### src/rtl/buf_pkg.sv
// Shared types and constants for the buffer receive path.
// Contains the filter state enum, the counter-width helper and the synchroniser depth.
package buf_pkg;

    typedef enum logic {
        IDLE = 1'b0,
        QUAL = 1'b1
    } buf_rx_state_t;

    localparam int BUF_SYNC_STAGES = 2;

    // Width needed to hold values 0..stable_cycles.
    function automatic int buf_cnt_width(input int stable_cycles);
        return $clog2(stable_cycles + 1);
    endfunction

endpackage

### src/rtl/buf_sync2.sv
// Two-flop synchroniser for a single asynchronous bit.
// It is reusable for any asynchronous input. The flops take RESET_VAL while reset is held.
module buf_sync2
    import buf_pkg::*;
#(
    parameter logic RESET_VAL = 1'b0
) (
    input  logic CLK,
    input  logic RST_N,
    input  logic D,
    output logic Q
);

    logic [BUF_SYNC_STAGES-1:0] stages;

    // Shift the raw input through the synchroniser chain.
    always_ff @(posedge CLK or negedge RST_N) begin
        if (!RST_N) begin
            stages <= {BUF_SYNC_STAGES{RESET_VAL}};
        end else begin
            stages <= {stages[BUF_SYNC_STAGES-2:0], D};
        end
    end

    assign Q = stages[BUF_SYNC_STAGES-1];

endmodule

### src/rtl/buf_rx_filter.sv
// Glitch filter for an asynchronous input line.
// The line is synchronised first. Y then follows it only after the new level
// has held for STABLE_CYCLES consecutive clocks.
// Optional RISE/FALL edge pulses are built only when BUF_RX_EDGE_EN is defined.
// Otherwise both outputs are tied to 0.
//
// state | meaning
// IDLE  | synchronised input equals Y, counter cleared
// QUAL  | input differs from Y, counting consecutive stable cycles
module buf_rx_filter
    import buf_pkg::*;
#(
    parameter int   STABLE_CYCLES = 4,
    parameter logic RESET_VAL     = 1'b0
) (
    input  logic CLK,
    input  logic RST_N,
    input  logic A,
    output logic Y,
    output logic RISE,
    output logic FALL,
    output logic BUSY
);

    localparam int            CW       = buf_cnt_width(STABLE_CYCLES);
    localparam logic [CW-1:0] CNT_LAST = CW'(STABLE_CYCLES - 1);
    localparam logic [CW-1:0] CNT_ONE  = CW'(1);

    if (STABLE_CYCLES < 1 || STABLE_CYCLES > 255) begin : g_bad_param
        $error("buf_rx_filter: STABLE_CYCLES must be in 1..255");
    end

    logic          s2;
    buf_rx_state_t state, state_nxt;
    logic [CW-1:0] cnt, cnt_nxt;
    logic          y_q, y_nxt;

    buf_sync2 #(.RESET_VAL(RESET_VAL)) u_sync (
        .CLK   (CLK),
        .RST_N (RST_N),
        .D     (A),
        .Q     (s2)
    );

    // State, qualification counter and filtered output registers.
    always_ff @(posedge CLK or negedge RST_N) begin
        if (!RST_N) begin
            state <= IDLE;
            cnt   <= '0;
            y_q   <= RESET_VAL;
        end else begin
            state <= state_nxt;
            cnt   <= cnt_nxt;
            y_q   <= y_nxt;
        end
    end

    // Next-state logic. Any return to the old level throws away the accumulated count.
    always_comb begin
        state_nxt = state;
        cnt_nxt   = cnt;
        y_nxt     = y_q;
        case (state)
            IDLE: begin
                if (s2 != y_q) begin
                    if (STABLE_CYCLES == 1) begin
                        y_nxt = s2;
                    end else begin
                        cnt_nxt   = CNT_ONE;
                        state_nxt = QUAL;
                    end
                end
            end
            QUAL: begin
                if (s2 == y_q) begin
                    cnt_nxt   = '0;
                    state_nxt = IDLE;
                end else if (cnt == CNT_LAST) begin
                    y_nxt     = s2;
                    cnt_nxt   = '0;
                    state_nxt = IDLE;
                end else begin
                    cnt_nxt = cnt + CNT_ONE;
                end
            end
            default: begin
                cnt_nxt   = '0;
                state_nxt = IDLE;
            end
        endcase
    end

`ifdef BUF_RX_EDGE_EN
    logic rise_q, fall_q;

    // Edge pulses are registered together with Y, so they line up with the new level.
    always_ff @(posedge CLK or negedge RST_N) begin
        if (!RST_N) begin
            rise_q <= 1'b0;
            fall_q <= 1'b0;
        end else begin
            rise_q <= ~y_q & y_nxt;
            fall_q <= y_q & ~y_nxt;
        end
    end

    assign RISE = rise_q;
    assign FALL = fall_q;
`else
    assign RISE = 1'b0;
    assign FALL = 1'b0;
`endif

    assign Y    = y_q;
    assign BUSY = (state == QUAL);

endmodule

### config.mk
export PLATFORM = asap7
export DESIGN_NAME = buf_rx_filter
export DESIGN_NICKNAME = d
export VERILOG_FILES = /design/src/rtl/buf_pkg.sv /design/src/rtl/buf_sync2.sv /design/src/rtl/buf_rx_filter.sv
export SDC_FILE = /design/constraint.sdc
export NUM_CORES = 1
export LEC_CHECK = 0
export ABC_CLOCK_PERIOD_IN_PS = 140
export BUFFER_PORTS_ARGS = -buffer_cell BUFx2_ASAP7_75t_R
export CORE_AREA = 1.2 1.2 5.3 5.5
export CORNER = BC
export DETAILED_ROUTE_END_ITERATION = 8
export DIE_AREA = 0 0 6.5 6.7
export PLACE_DENSITY = 0.61
export SLEW_MARGIN = 20
export SYNTH_ARGS = -nofsm -noshare
export SYNTH_HDL_FRONTEND = slang
export SYNTH_SLANG_ARGS = --single-unit
### constraint.sdc
# times in ps, capacitances in fF
create_clock -name CLK -period 140 [get_ports CLK]
set_input_delay 0 -clock CLK [delete_from_list [all_inputs] [get_ports CLK]]
set_output_delay 0 -clock CLK [all_outputs]
set_load 2 [all_outputs]
# == After elaboration in Yosys (flattened, before gate mapping) ==
# Index checks and enable logic that the tools add are counted.
# totals
reg_bits,7
out_inout_bits,4
# classes
addsub,1
eq_ne,4
mux,8
bitwise,2
reduce_logical,1
# ops
operator,n
$mux 3,3
$pmux 3 s2,1
$add 3x1->3 const B,1
$eq 3x2->1 const B,1
$mux 1,3
$reduce_and 3->1,1
$ne 2x2->1 const B,1
$not 1->1,2
$pmux 1 s2,1
$eq 1x1->1,1
$ne 1x1->1,1

# == Depth between registers and ports, before layout ==
# Gate-level depths: netlist of the first run.
# logic_depth
ltp_word,4
ltp_mapped,3
mapped_depth_nobuf,3

# == By module ==
# A second synthesis of the first run with hierarchy kept.
# unflattened
hier_cells,33
area_unflattened_um2,5.045
# by_module_without_submodules
module,n_inst,cells_each,area_each_um2
buf_rx_filter,1,28,4.097
buf_sync2,1,5,0.948

# == Least setup slack after synthesis of the first run ==
# No wires, ideal clock.
# synth_path
kind,reg2reg
start,register y_q (netlist: Y)
end,register cnt[1]
setup_ps,14.9
arrival_ps,113.5
slack_ps,11.6
stages_incl_launch_ff,4
n_path_buf,0
synth_period_minus_slack_ps,128.4
cell_sequence,DFFASRHQNx1 -> XNOR2x1 -> OR3x2 -> NAND2x2
# synth_between
elab_chain_len,3
word_cells_on_any_way,5
classes_between,eq/ne (3); mux (2)
# synth_lines
element,line_no,text
from (decl),buf_rx_filter.sv:36,"logic y_q, y_nxt;"
from (signal assigned),buf_rx_filter.sv:54,y_q <= y_nxt;
$eq 1x1->1,buf_rx_filter.sv:75,if (s2 == y_q) begin
$mux 3,buf_rx_filter.sv:75,
$pmux 3 s2,buf_rx_filter.sv:63,case (state)
to (signal assigned),buf_rx_filter.sv:53,cnt <= cnt_nxt;
to (decl),buf_rx_filter.sv:35,"logic [CW-1:0] cnt, cnt_nxt;"
# Several ways; a longest one is shown, not always the timed one.
# A chain may end at the register's enable or synchronous reset.

# == Worst setup path in the final report of the first run ==
# layout_path
start,register u_sync.stages[1]
end,register cnt[1]
# layout_between
elab_chain_len,3
word_cells_on_any_way,5
classes_between,eq/ne (3); mux (2)
# layout_lines
element,line_no,text
from (decl),buf_sync2.sv:14,logic [BUF_SYNC_STAGES-1:0] stages;
from (signal assigned),buf_sync2.sv:19,stages <= {BUF_SYNC_STAGES{RESET_VAL}};
from (signal assigned),buf_sync2.sv:21,"stages <= {stages[BUF_SYNC_STAGES-2:0], D};"
$eq 1x1->1,buf_rx_filter.sv:75,
$mux 3,buf_rx_filter.sv:75,
$pmux 3 s2,buf_rx_filter.sv:63,
# Several ways; a longest one is shown, not always the timed one.

==> results of run 1 <==
cell families (layout without fill, tap and decap cells):
logic type / Yosys count / in the layout / share of synthesized area, %
xor gates and xnor gates: 3 / 3 / 10.4
DFF: 7 / 7 / 54.2
AOI/OAI and AO/OA: 3 / 3 / 6.85
and+or+nand+nor: 10 / 10 / 19.9
other: 2 / 9 / 1.79
buffers and inverters: 6 / 19 / 6.85
report_power, final:
part           internal (mW)  switching [mW]
Clock                 0.0376          0.0280
Sequential            0.0971          0.0368
Combinational         0.0806          0.0623
routing by layer:
metal	wire (µm)	GRT usage [%]	up-vias
M7	0	0	-
M2	29	4.92	166
M1	-	-	121
M5	4	2.26	0
M4	5	1.94	7
M6	0	0	0
M3	29	3.96	10
cell usage after synthesis (2+ instances only):
cell type                instances  area, µm²
INVx1_ASAP7_75t_R                3      0.131
BUFx2_ASAP7_75t_R                2      0.146
NAND2x1_ASAP7_75t_R              2      0.175
DFFASRHQNx1_ASAP7_75t_R          7       2.65
XNOR2x1_ASAP7_75t_R              2      0.350
OR3x1_ASAP7_75t_R                2      0.175
AOI21x1_ASAP7_75t_R              2      0.233
tightest hold or removal path, cell delays in order:
cell               delay (ps)
BUFx2_ASAP7_75t_R          10
BUFx2_ASAP7_75t_R          12
BUFx2_ASAP7_75t_R          11
BUFx2_ASAP7_75t_R          19
cell usage in the layout, fill, tap and decap left out:
master                   count
OR3x2_ASAP7_75t_R            1
OR4x1_ASAP7_75t_R            1
INVx1_ASAP7_75t_R            3
AOI21x1_ASAP7_75t_R          2
BUFx3_ASAP7_75t_R            1
NAND2x2_ASAP7_75t_R          1
OR3x1_ASAP7_75t_R            2
NOR2x1_ASAP7_75t_R           1
INVx2_ASAP7_75t_R            1
NAND2x1_ASAP7_75t_R          2
OA21x2_ASAP7_75t_R           1
XOR2x2_ASAP7_75t_R           1
DFFASRHQNx1_ASAP7_75t_R      7
TIELOx1_ASAP7_75t_R          2
AND2x2_ASAP7_75t_R           1
TIEHIx1_ASAP7_75t_R          7
AND4x1_ASAP7_75t_R           1
BUFx2_ASAP7_75t_R           14
XNOR2x1_ASAP7_75t_R          2
layout make-up:
cell class / count / area, µm² / area share, %
flip-flops and latches: 7 / 2.65 / 37.7
repair buffers: 11 / 0.816 / 11.6
tie cells: 9 / 0.394 / 5.59
clock buffers: 4 / 0.292 / 4.14
multi-input cells: 16 / 1.82 / 25.9
inverters: 4 / 0.190 / 2.69
well taps: 30 / 0.875 / 12.4
timing repair:
| action | in CTS | in global routing |
|---|---|---|
| endpoints found under the hold margin | 8 | 0 |
| gates resized for setup | 0 | 0 |
| hold buffers | 6 | 0 |
worst max-delay path by stage:
stage                                start     end  slack, ps  depth (start not counted)
after detailed placement  u_sync.stages[1]  cnt[1]         13                          3
after floorplan                          Y  cnt[1]         12                          3
final                     u_sync.stages[1]  cnt[1]         12                          3
after CTS                 u_sync.stages[1]  cnt[1]         11                          3
after global routing      u_sync.stages[1]  cnt[1]          7                          3
after global placement    u_sync.stages[1]  cnt[1]         13                          3
sequential cells by signal, indices dropped and copies added, names as in the netlist:
name and flops:
cnt 3, u_sync.stages 2, BUSY 1, Y 1
metrics by stage:
stage | area [µm²] | instances
final | 7.04 | 81
after CTS | 7.04 | 81
after global placement | 6.31 | 71
after floorplan | 5.21 | 38
after global routing | 7.04 | 81
after detailed placement | 6.31 | 71
==> metrics.cfg, run 1 <==
[status]
outcome=finished, final reports clean

[detailed_routing]
post_drt_wl_per_cell_um=0.852
post_drt_via_cell_ratio=3.75
dr.pass1.iters=2
detail-route-antenna-nets=0
drt-total-wl_um=69
initialDrtViolationCount=11
route.vias.total=304
drc=0

[timing]
min_period_over_period_pct=91.4
clock_skew_ps=1.67
timing.final.setup_violations=0
fin_ws_ps=12.1
finalHoldWorstSlack_ps=2.28
final_critical_path_time_including_i_o_delays_and_setup_ps=128
totalNegativeSetupSlack_ps=0
fmaxAchievable_mhz=7820
hold_viol_final=0
worstMarginPinSlew_ps=44.2
grt_setup_unrepaired=no
maxSlewHeadroom_pct=86.2
drv_slew=0

[global_routing]
grt_pass1_wl_um=124
grt_pass1_vias=290
gr-usage-all-layers_pct=2.58
gr-total-overflow=0
pin_count_of_the_biggest_net_entering_global_routing=8

[clock_network]
cts_sinks=7
tritoncts=built
htreeDepth=1
clock_buffers_created_by_tritoncts=3
later_pin_clock_latency_in_the_skew_report_ps=28
cts_setup_buffers=0
clock_pin_slew_worst_setup_and_hold_paths_ps=11
max-clock-path-buffers=2
cts_root_buffer=BUFx2_ASAP7_75t_R

[place]
port-buffer-count=4
detailedPlacementHpwl_um=54.4
dpl_worst_slack_ps=12.7
finalWeightedCongestion=0.446

[synthesis]
postSynthCellCount=31
ys_seq_area_share_pct=54.2
yosys_register_bits=7
fraction_of_registers_with_async_set_or_reset_after_synthesis_pct=100
syn-cell-area_um2=4.90
yosys_warnings=1
avg_cell_area_syn_um2=0.158
yosys.cell_types.count=18
synth_top_flop_cell=DFFASRHQNx1_ASAP7_75t_R

[worst_setup_path]
combined_buffer_and_inverter_count_along_the_critical_path=0
critical_path.cell_chain=XNOR2x1, OR3x2, NAND2x2
timing.critical_path.fanout_max=4
critical_path.slowest_cell=DFFASRHQNx1_ASAP7_75t_R
r2r_cells=3
crit_path_start_kind=flip-flop
critPathKind=reg -> reg
critical_path_required_ps=154
setup.worst_path.end_class=flip-flop
register_to_register_setup_slack_ps=12
crit_path_max_incr_delay_ps=51
critPathArrivalTime_ps=142
path_delay_family=flip-flops
reg2reg_capture_point=cnt[1]
critical_path.reg2reg.startpoint=u_sync.stages[1]

[power_and_ir_drop]
vdd.ir_drop.worst_v=0.00823
power_mw=0.342
p_leak_nw=2.96
cellPowerDensity_nw_per_um2=48600

[layout]
post_route_cells_drive_above_1_share_pct=41.2
filler_cell_count=91
antenna-diode-count=0
area_added_between_synthesis_and_finish_pct=43.7
finalCoreUtilization_pct=42.9
post_layout_net_count=55

[die]
floorplan.initialDensity_pct=29.9
chipHeight_um=6.70
io_pins=7
dieArea_um2=43.6
fp.dieW_um=6.50
core-area_um2=16.4
placementRows=15

[flow_run]
maxCapViolCount=0

[hold_path]
hp-class=in -> async

Power figures use the tool's default switching activity.
==> run 2, diff against run 1 <==
Settings changed: SETUP_SLACK_MARGIN from default to 20.0.
==> run 2 against run 1 <==
Wire length increased by 25%; sequential share of layout area fell by 1.5 points; die area did not move; worst setup slack worse by 0.14 ps; critical path type unchanged; highest routed layer unchanged.
==> metrics.cfg, run 2 (same netlist as run 1, synthesis figures left out) <==
[status]
outcome=finished, final reports clean

[global_routing]
gr-total-overflow=0
grt_pass1_wl_um=135
pin_count_of_the_biggest_net_entering_global_routing=8
gr-usage-all-layers_pct=2.55
grt_pass1_vias=298

[worst_setup_path]
critPathArrivalTime_ps=142
critPathKind=reg -> reg
crit_path_max_incr_delay_ps=51
timing.critical_path.fanout_max=4
crit_path_start_kind=flip-flop
critical_path.slowest_cell=DFFASRHQNx1_ASAP7_75t_R
combined_buffer_and_inverter_count_along_the_critical_path=0
register_to_register_setup_slack_ps=12
critical_path_required_ps=154
critical_path.cell_chain=XNOR2x1, OR3x2, NAND2x2
path_delay_family=flip-flops
setup.worst_path.end_class=flip-flop

[layout]
area_added_between_synthesis_and_finish_pct=49.7
layout.cells.most_common_list=13 x BUFx2_ASAP7_75t_R, 7 x DFFASRHQNx1_ASAP7_75t_R, 7 x TIEHIx1_ASAP7_75t_R
post_layout_net_count=58
regMostFlops=cnt
post_route_cells_drive_above_1_share_pct=46.3
largest_reg_flops=3
layout_commonest_cell=BUFx2_ASAP7_75t_R
antenna-diode-count=0
layout_top_registers=cnt x3, u_sync.stages x2
finalCoreUtilization_pct=44.7

[flow_run]
maxCapViolCount=0

[timing]
maxSlewHeadroom_pct=86.4
clock_skew_ps=1.14
hold_viol_final=0
totalNegativeSetupSlack_ps=0
drv_slew=0
grt_setup_unrepaired=yes
timing.final.setup_violations=0
final_critical_path_time_including_i_o_delays_and_setup_ps=128
fmaxAchievable_mhz=7810
worstMarginPinSlew_ps=43.5
min_period_over_period_pct=91.5

[clock_network]
later_pin_clock_latency_in_the_skew_report_ps=27
htreeDepth=1
cts_sinks=7
cts_root_buffer=BUFx2_ASAP7_75t_R
clock_buffers_created_by_tritoncts=3
tritoncts=built
max-clock-path-buffers=2
clock_pin_slew_worst_setup_and_hold_paths_ps=11

[place]
port-buffer-count=4
detailedPlacementHpwl_um=54.4
finalWeightedCongestion=0.447

[die]
io_pins=7
dieArea_um2=43.6
fp.dieW_um=6.50
chipHeight_um=6.70
placementRows=15
core-area_um2=16.4
floorplan.initialDensity_pct=29.9

[detailed_routing]
post_drt_via_cell_ratio=4.30
drt-total-wl_um=86
dr.pass1.iters=1
route.vias.total=361
detail-route-antenna-nets=0
drc=0
post_drt_wl_per_cell_um=1.02
initialDrtViolationCount=0

[power_and_ir_drop]
vdd.ir_drop.worst_v=0.00967
cellPowerDensity_nw_per_um2=51500
power.share.switching_pct=36.7
clock_power_share_pct=17.3
share_comb_of_total_power_pct=47.1
part_of_the_power_in_registers_pct=35.6
power_switching_mw=0.139
p_leak_nw=3.20
intPower_mw=0.239

[hold_path]
hp-class=in -> async

run 2: layout make-up:
cell class	instances	area [µm²]
flip-flops and latches	7	2.65
clock buffers	4	0.292
fillers	98	9.07
inverters	4	0.204
well taps	30	0.875
repair buffers	14	1.09
tie cells	9	0.394
multi-input cells	16	1.82
run 2: per-stage QoR:
step / total power [mW] / setup WS [ps] / instance area, µm² / hold slack [ps] / std cells
CTS: 0.355 / 13.0 / 7.13 / 2.46 / 82
global route: 0.392 / 9.26 / 7.33 / 4.96 / 84
global placement: 0.268 / 9.13 / 6.23 / 1.14 / 70
detailed placement: 0.268 / 7.75 / 6.23 / 1.14 / 70
floorplan: 0.245 / 11.6 / 5.21 / -16.9 / 38
finish: 0.378 / 11.9 / 7.33 / 3.63 / 84
run 2: layer usage:
layer	vias to the layer above	GRT usage (%)	part of all wire, %	wire length (µm)
M1	128	-	-	-
M2	209	5.26	41	35
M3	20	4.80	48	41
M4	4	1.75	7.0	6
M5	0	0.720	2.3	2
M6	0	0	0	0
M7	-	0	0	0
run 2: worst paths after layout:
kind,from,to,cells past startpoint
worst max-delay path,Y,cnt[1],3
worst min-delay path,RST_N,cnt[1],4
worst max register to register,Y,cnt[1],3
worst min register to register,u_sync.stages[0],u_sync.stages[1],1
max in group asynchronous,RST_N,cnt[2],4
min in group CLK,A,u_sync.stages[0],4
run 2: timing repair:
action | CTS | global route
setup buffers | 2 | 2
gates resized for setup | 0 | 2
hold endpoints to repair | 8 | 0
setup endpoints to repair | 3 | 6
pin swaps | 2 | 1
hold buffers | 6 | 0
run 2: tightest hold or removal path: cells and delay by family:
| kind | cells | cell delay (ps) |
|---|---|---|
| buffers and inverters | 4 | 52 |
run 2: power groups by stage:
stage	registers [mW]	clock network [mW]	logic, mW
2_1_floorplan	0.135	0	0.110
3_3_place_gp	0.138	0	0.130
3_5_place_dp	0.139	0	0.130
4_1_cts	0.135	0.0664	0.154
5_1_grt	0.136	0.0701	0.185
6_report	0.134	0.0652	0.178
==> run 3, diff against run 2 <==
Settings changed: ABC_AREA from default to 1, BUFFER_PORTS_ARGS -buffer_cell BUFx2_ASAP7_75t_R to default, DONT_BUFFER_PORTS from default to 1, PLACE_DENSITY 0.61 to 0.62.
==> run 3 against run 2 <==
Cell count is 3.6% higher; global-route usage is 0.085 points higher; register-to-register slack better by 8 ps; highest routed layer unchanged; sequential share of layout area is 2.3 points lower; largest cell class unchanged; clock skew hardly changed; sequential cell count stayed put; maximum frequency is 6.4% higher; clock power is 2% higher; final area is 6.8% higher.
==> metrics.cfg, run 3 <==
[detailed_routing]
detail-route-antenna-nets=0
post_drt_via_cell_ratio=3.80
drt-total-wl_um=78
routed-wl-m3_um=37
route.vias.total=331
initialDrtViolationCount=1
m4_length_um=5
m2_length_um=30
post_drt_wl_per_cell_um=0.897
drc=0
dr.pass1.iters=2

[synthesis]
synth_common_cells=7 x DFFASRHQNx1_ASAP7_75t_R, 6 x INVx1_ASAP7_75t_R, 3 x NAND2x1_ASAP7_75t_R, 3 x NAND3x1_ASAP7_75t_R, 3 x NOR2x2_ASAP7_75t_R
synth_top_cell_by_area=DFFASRHQNx1_ASAP7_75t_R
synthDominantCellAreaShare_pct=47.2
yosysMostFrequentCell=DFFASRHQNx1_ASAP7_75t_R
syn-cell-area_um2=5.63
avg_cell_area_syn_um2=0.156
yosys.cell_types.count=16
synth_top_flop_cell=DFFASRHQNx1_ASAP7_75t_R
ys_seq_area_share_pct=47.2
yosys_register_bits=7
fraction_of_registers_with_async_set_or_reset_after_synthesis_pct=100
postSynthCellCount=36
netlist_top_cells_area=DFFASRHQNx1_ASAP7_75t_R 47%, NAND3x1_ASAP7_75t_R 8.5%, NOR2x2_ASAP7_75t_R 7.8%
yosys_warnings=1

[status]
outcome=finished, final reports clean

[worst_setup_path]
critical_path_required_ps=154
critPathKind=reg -> reg
crit_path_max_incr_delay_ps=53
combined_buffer_and_inverter_count_along_the_critical_path=0
path_delay_family=flip-flops
critical_path.cell_chain=XOR2x2, NAND3x1, NAND2x2
setup.worst_path.end_class=flip-flop
critPathArrivalTime_ps=134
critical_path.slowest_cell=DFFASRHQNx1_ASAP7_75t_R
crit_path_start_kind=flip-flop
timing.critical_path.fanout_max=4

[die]
io_pins=7
chipHeight_um=6.70
placementRows=15
core-area_um2=16.4
floorplan.initialDensity_pct=34.3
fp.dieW_um=6.50
dieArea_um2=43.6

[layout]
layout.cells.most_common_list=12 x BUFx2_ASAP7_75t_R, 7 x DFFASRHQNx1_ASAP7_75t_R, 7 x TIEHIx1_ASAP7_75t_R
fin_cells=87
layout_commonest_cell=BUFx2_ASAP7_75t_R
regArea_um2=2.65
layout_top_registers=cnt x3, u_sync.stages x2
post-route-cell-area_um2=7.83
filler_cell_count=89
regMostFlops=cnt
largest_reg_flops=3
post_layout_net_count=61
multiInputGateArea_um2=2.33
area_added_between_synthesis_and_finish_pct=39.1
finalCoreUtilization_pct=47.7
antenna-diode-count=0
post_route_cells_drive_above_1_share_pct=40.4

[global_routing]
gr-usage-all-layers_pct=2.64
grt_pass1_wl_um=133
gr-total-overflow=0
grt_pass1_vias=331
pin_count_of_the_biggest_net_entering_global_routing=8

[clock_network]
max-clock-path-buffers=2
clock_buffers_created_by_tritoncts=3
tritoncts=built
cts_sinks=7
later_pin_clock_latency_in_the_skew_report_ps=27
cts_root_buffer=BUFx2_ASAP7_75t_R
cts_repair_resize_count=0
clock_pin_slew_worst_setup_and_hold_paths_ps=11
htreeDepth=1

[timing]
fin_ws_ps=19.6
final_critical_path_time_including_i_o_delays_and_setup_ps=120
maxSlewHeadroom_pct=88.0
drv_slew=0
timing.final.setup_violations=0
fmaxAchievable_mhz=8310
totalNegativeSetupSlack_ps=0
worstMarginPinSlew_ps=38.3
grt_setup_unrepaired=yes
clock_skew_ps=1.14
hold_viol_final=0
finalHoldWorstSlack_ps=2.10
min_period_over_period_pct=86.0

[place]
finalWeightedCongestion=0.447
placedCellCount=71
postPlaceCellArea_um2=6.60
port-buffer-count=0
detailedPlacementHpwl_um=59.1
dpl_worst_slack_ps=15.9

[power_and_ir_drop]
power_mw=0.382
vdd.ir_drop.worst_v=0.0117
cellPowerDensity_nw_per_um2=48800
p_leak_nw=3.45

[flow_run]
maxCapViolCount=0

[hold_path]
hp-class=in -> async

[run 3: cell types whose count changed in the layout (fill, tap and decap cells not counted), moves of 2 or more]
cell / delta
NOR2x2_ASAP7_75t_R: +3
INVx2_ASAP7_75t_R: -2
OR3x1_ASAP7_75t_R: -2
INVx1_ASAP7_75t_R: +4
NAND3x1_ASAP7_75t_R: +3
[run 3: routing by layer]
layer,vias to the layer above,share of wire (%),GRT usage [%]
M2,185,38,4.66
M1,133,-,-
M4,4,6.4,1.55
M7,-,0,0
M6,0,0,0
M3,9,47,5.18
M5,0,3.8,1.65
[run 3: timing repair]
action / CTS / global route
gates cloned: 0 / 0
setup buffers: 4 / 0
endpoints found under the setup margin: 5 / 2
hold buffers: 8 / 0
hold endpoints to repair: 8 / 0
pin swaps: 1 / 2
[run 3: area by class of cell]
class | instances | share of cell area [%]
timing repair buffer | 13 | 13.0
sequential | 7 | 33.9
clock buffer | 4 | 3.72
tap | 30 | 11.2
inverter | 6 | 3.35
tie | 9 | 5.03
multi-input combinational | 18 | 29.8
[run 3: worst paths after layout]
path | startpoint | endpoint | slack [ps] | cells past startpoint
setup / recovery | Y | cnt[1] | 20 | 3
hold / removal | RST_N | cnt[0] | 2 | 4
setup reg to reg | Y | cnt[1] | 20 | 3
hold reg to reg | u_sync.stages[0] | u_sync.stages[1] | 32 | 1
max in group asynchronous | RST_N | Y | 126 | 4
min in group CLK | A | u_sync.stages[0] | 8 | 4
[run 3: where the power goes]
part	internal, mW	switching, mW	leakage (nW)
Combinational	0.0905	0.0985	2.48
Clock	0.0377	0.0288	0.174
Sequential	0.0946	0.0321	0.797
[run 3: cell families (layout without fill, tap and decap cells)]
logic type | Yosys count | count (layout) | synth area share (%)
compound gates | 3 | 3 | 6.22
xor+xnor | 2 | 2 | 5.96
buf+inv | 9 | 23 | 9.84
flops | 7 | 7 | 47.2
other cells | 2 | 9 | 1.55
simple gates | 13 | 13 | 29.3
[run 3: worst reg2reg max path, stage delays in order (launching register included)]
cell and delay [ps]:
DFFASRHQNx1_ASAP7_75t_R 53, XOR2x2_ASAP7_75t_R 33, NAND3x1_ASAP7_75t_R 12, NAND2x2_ASAP7_75t_R 8
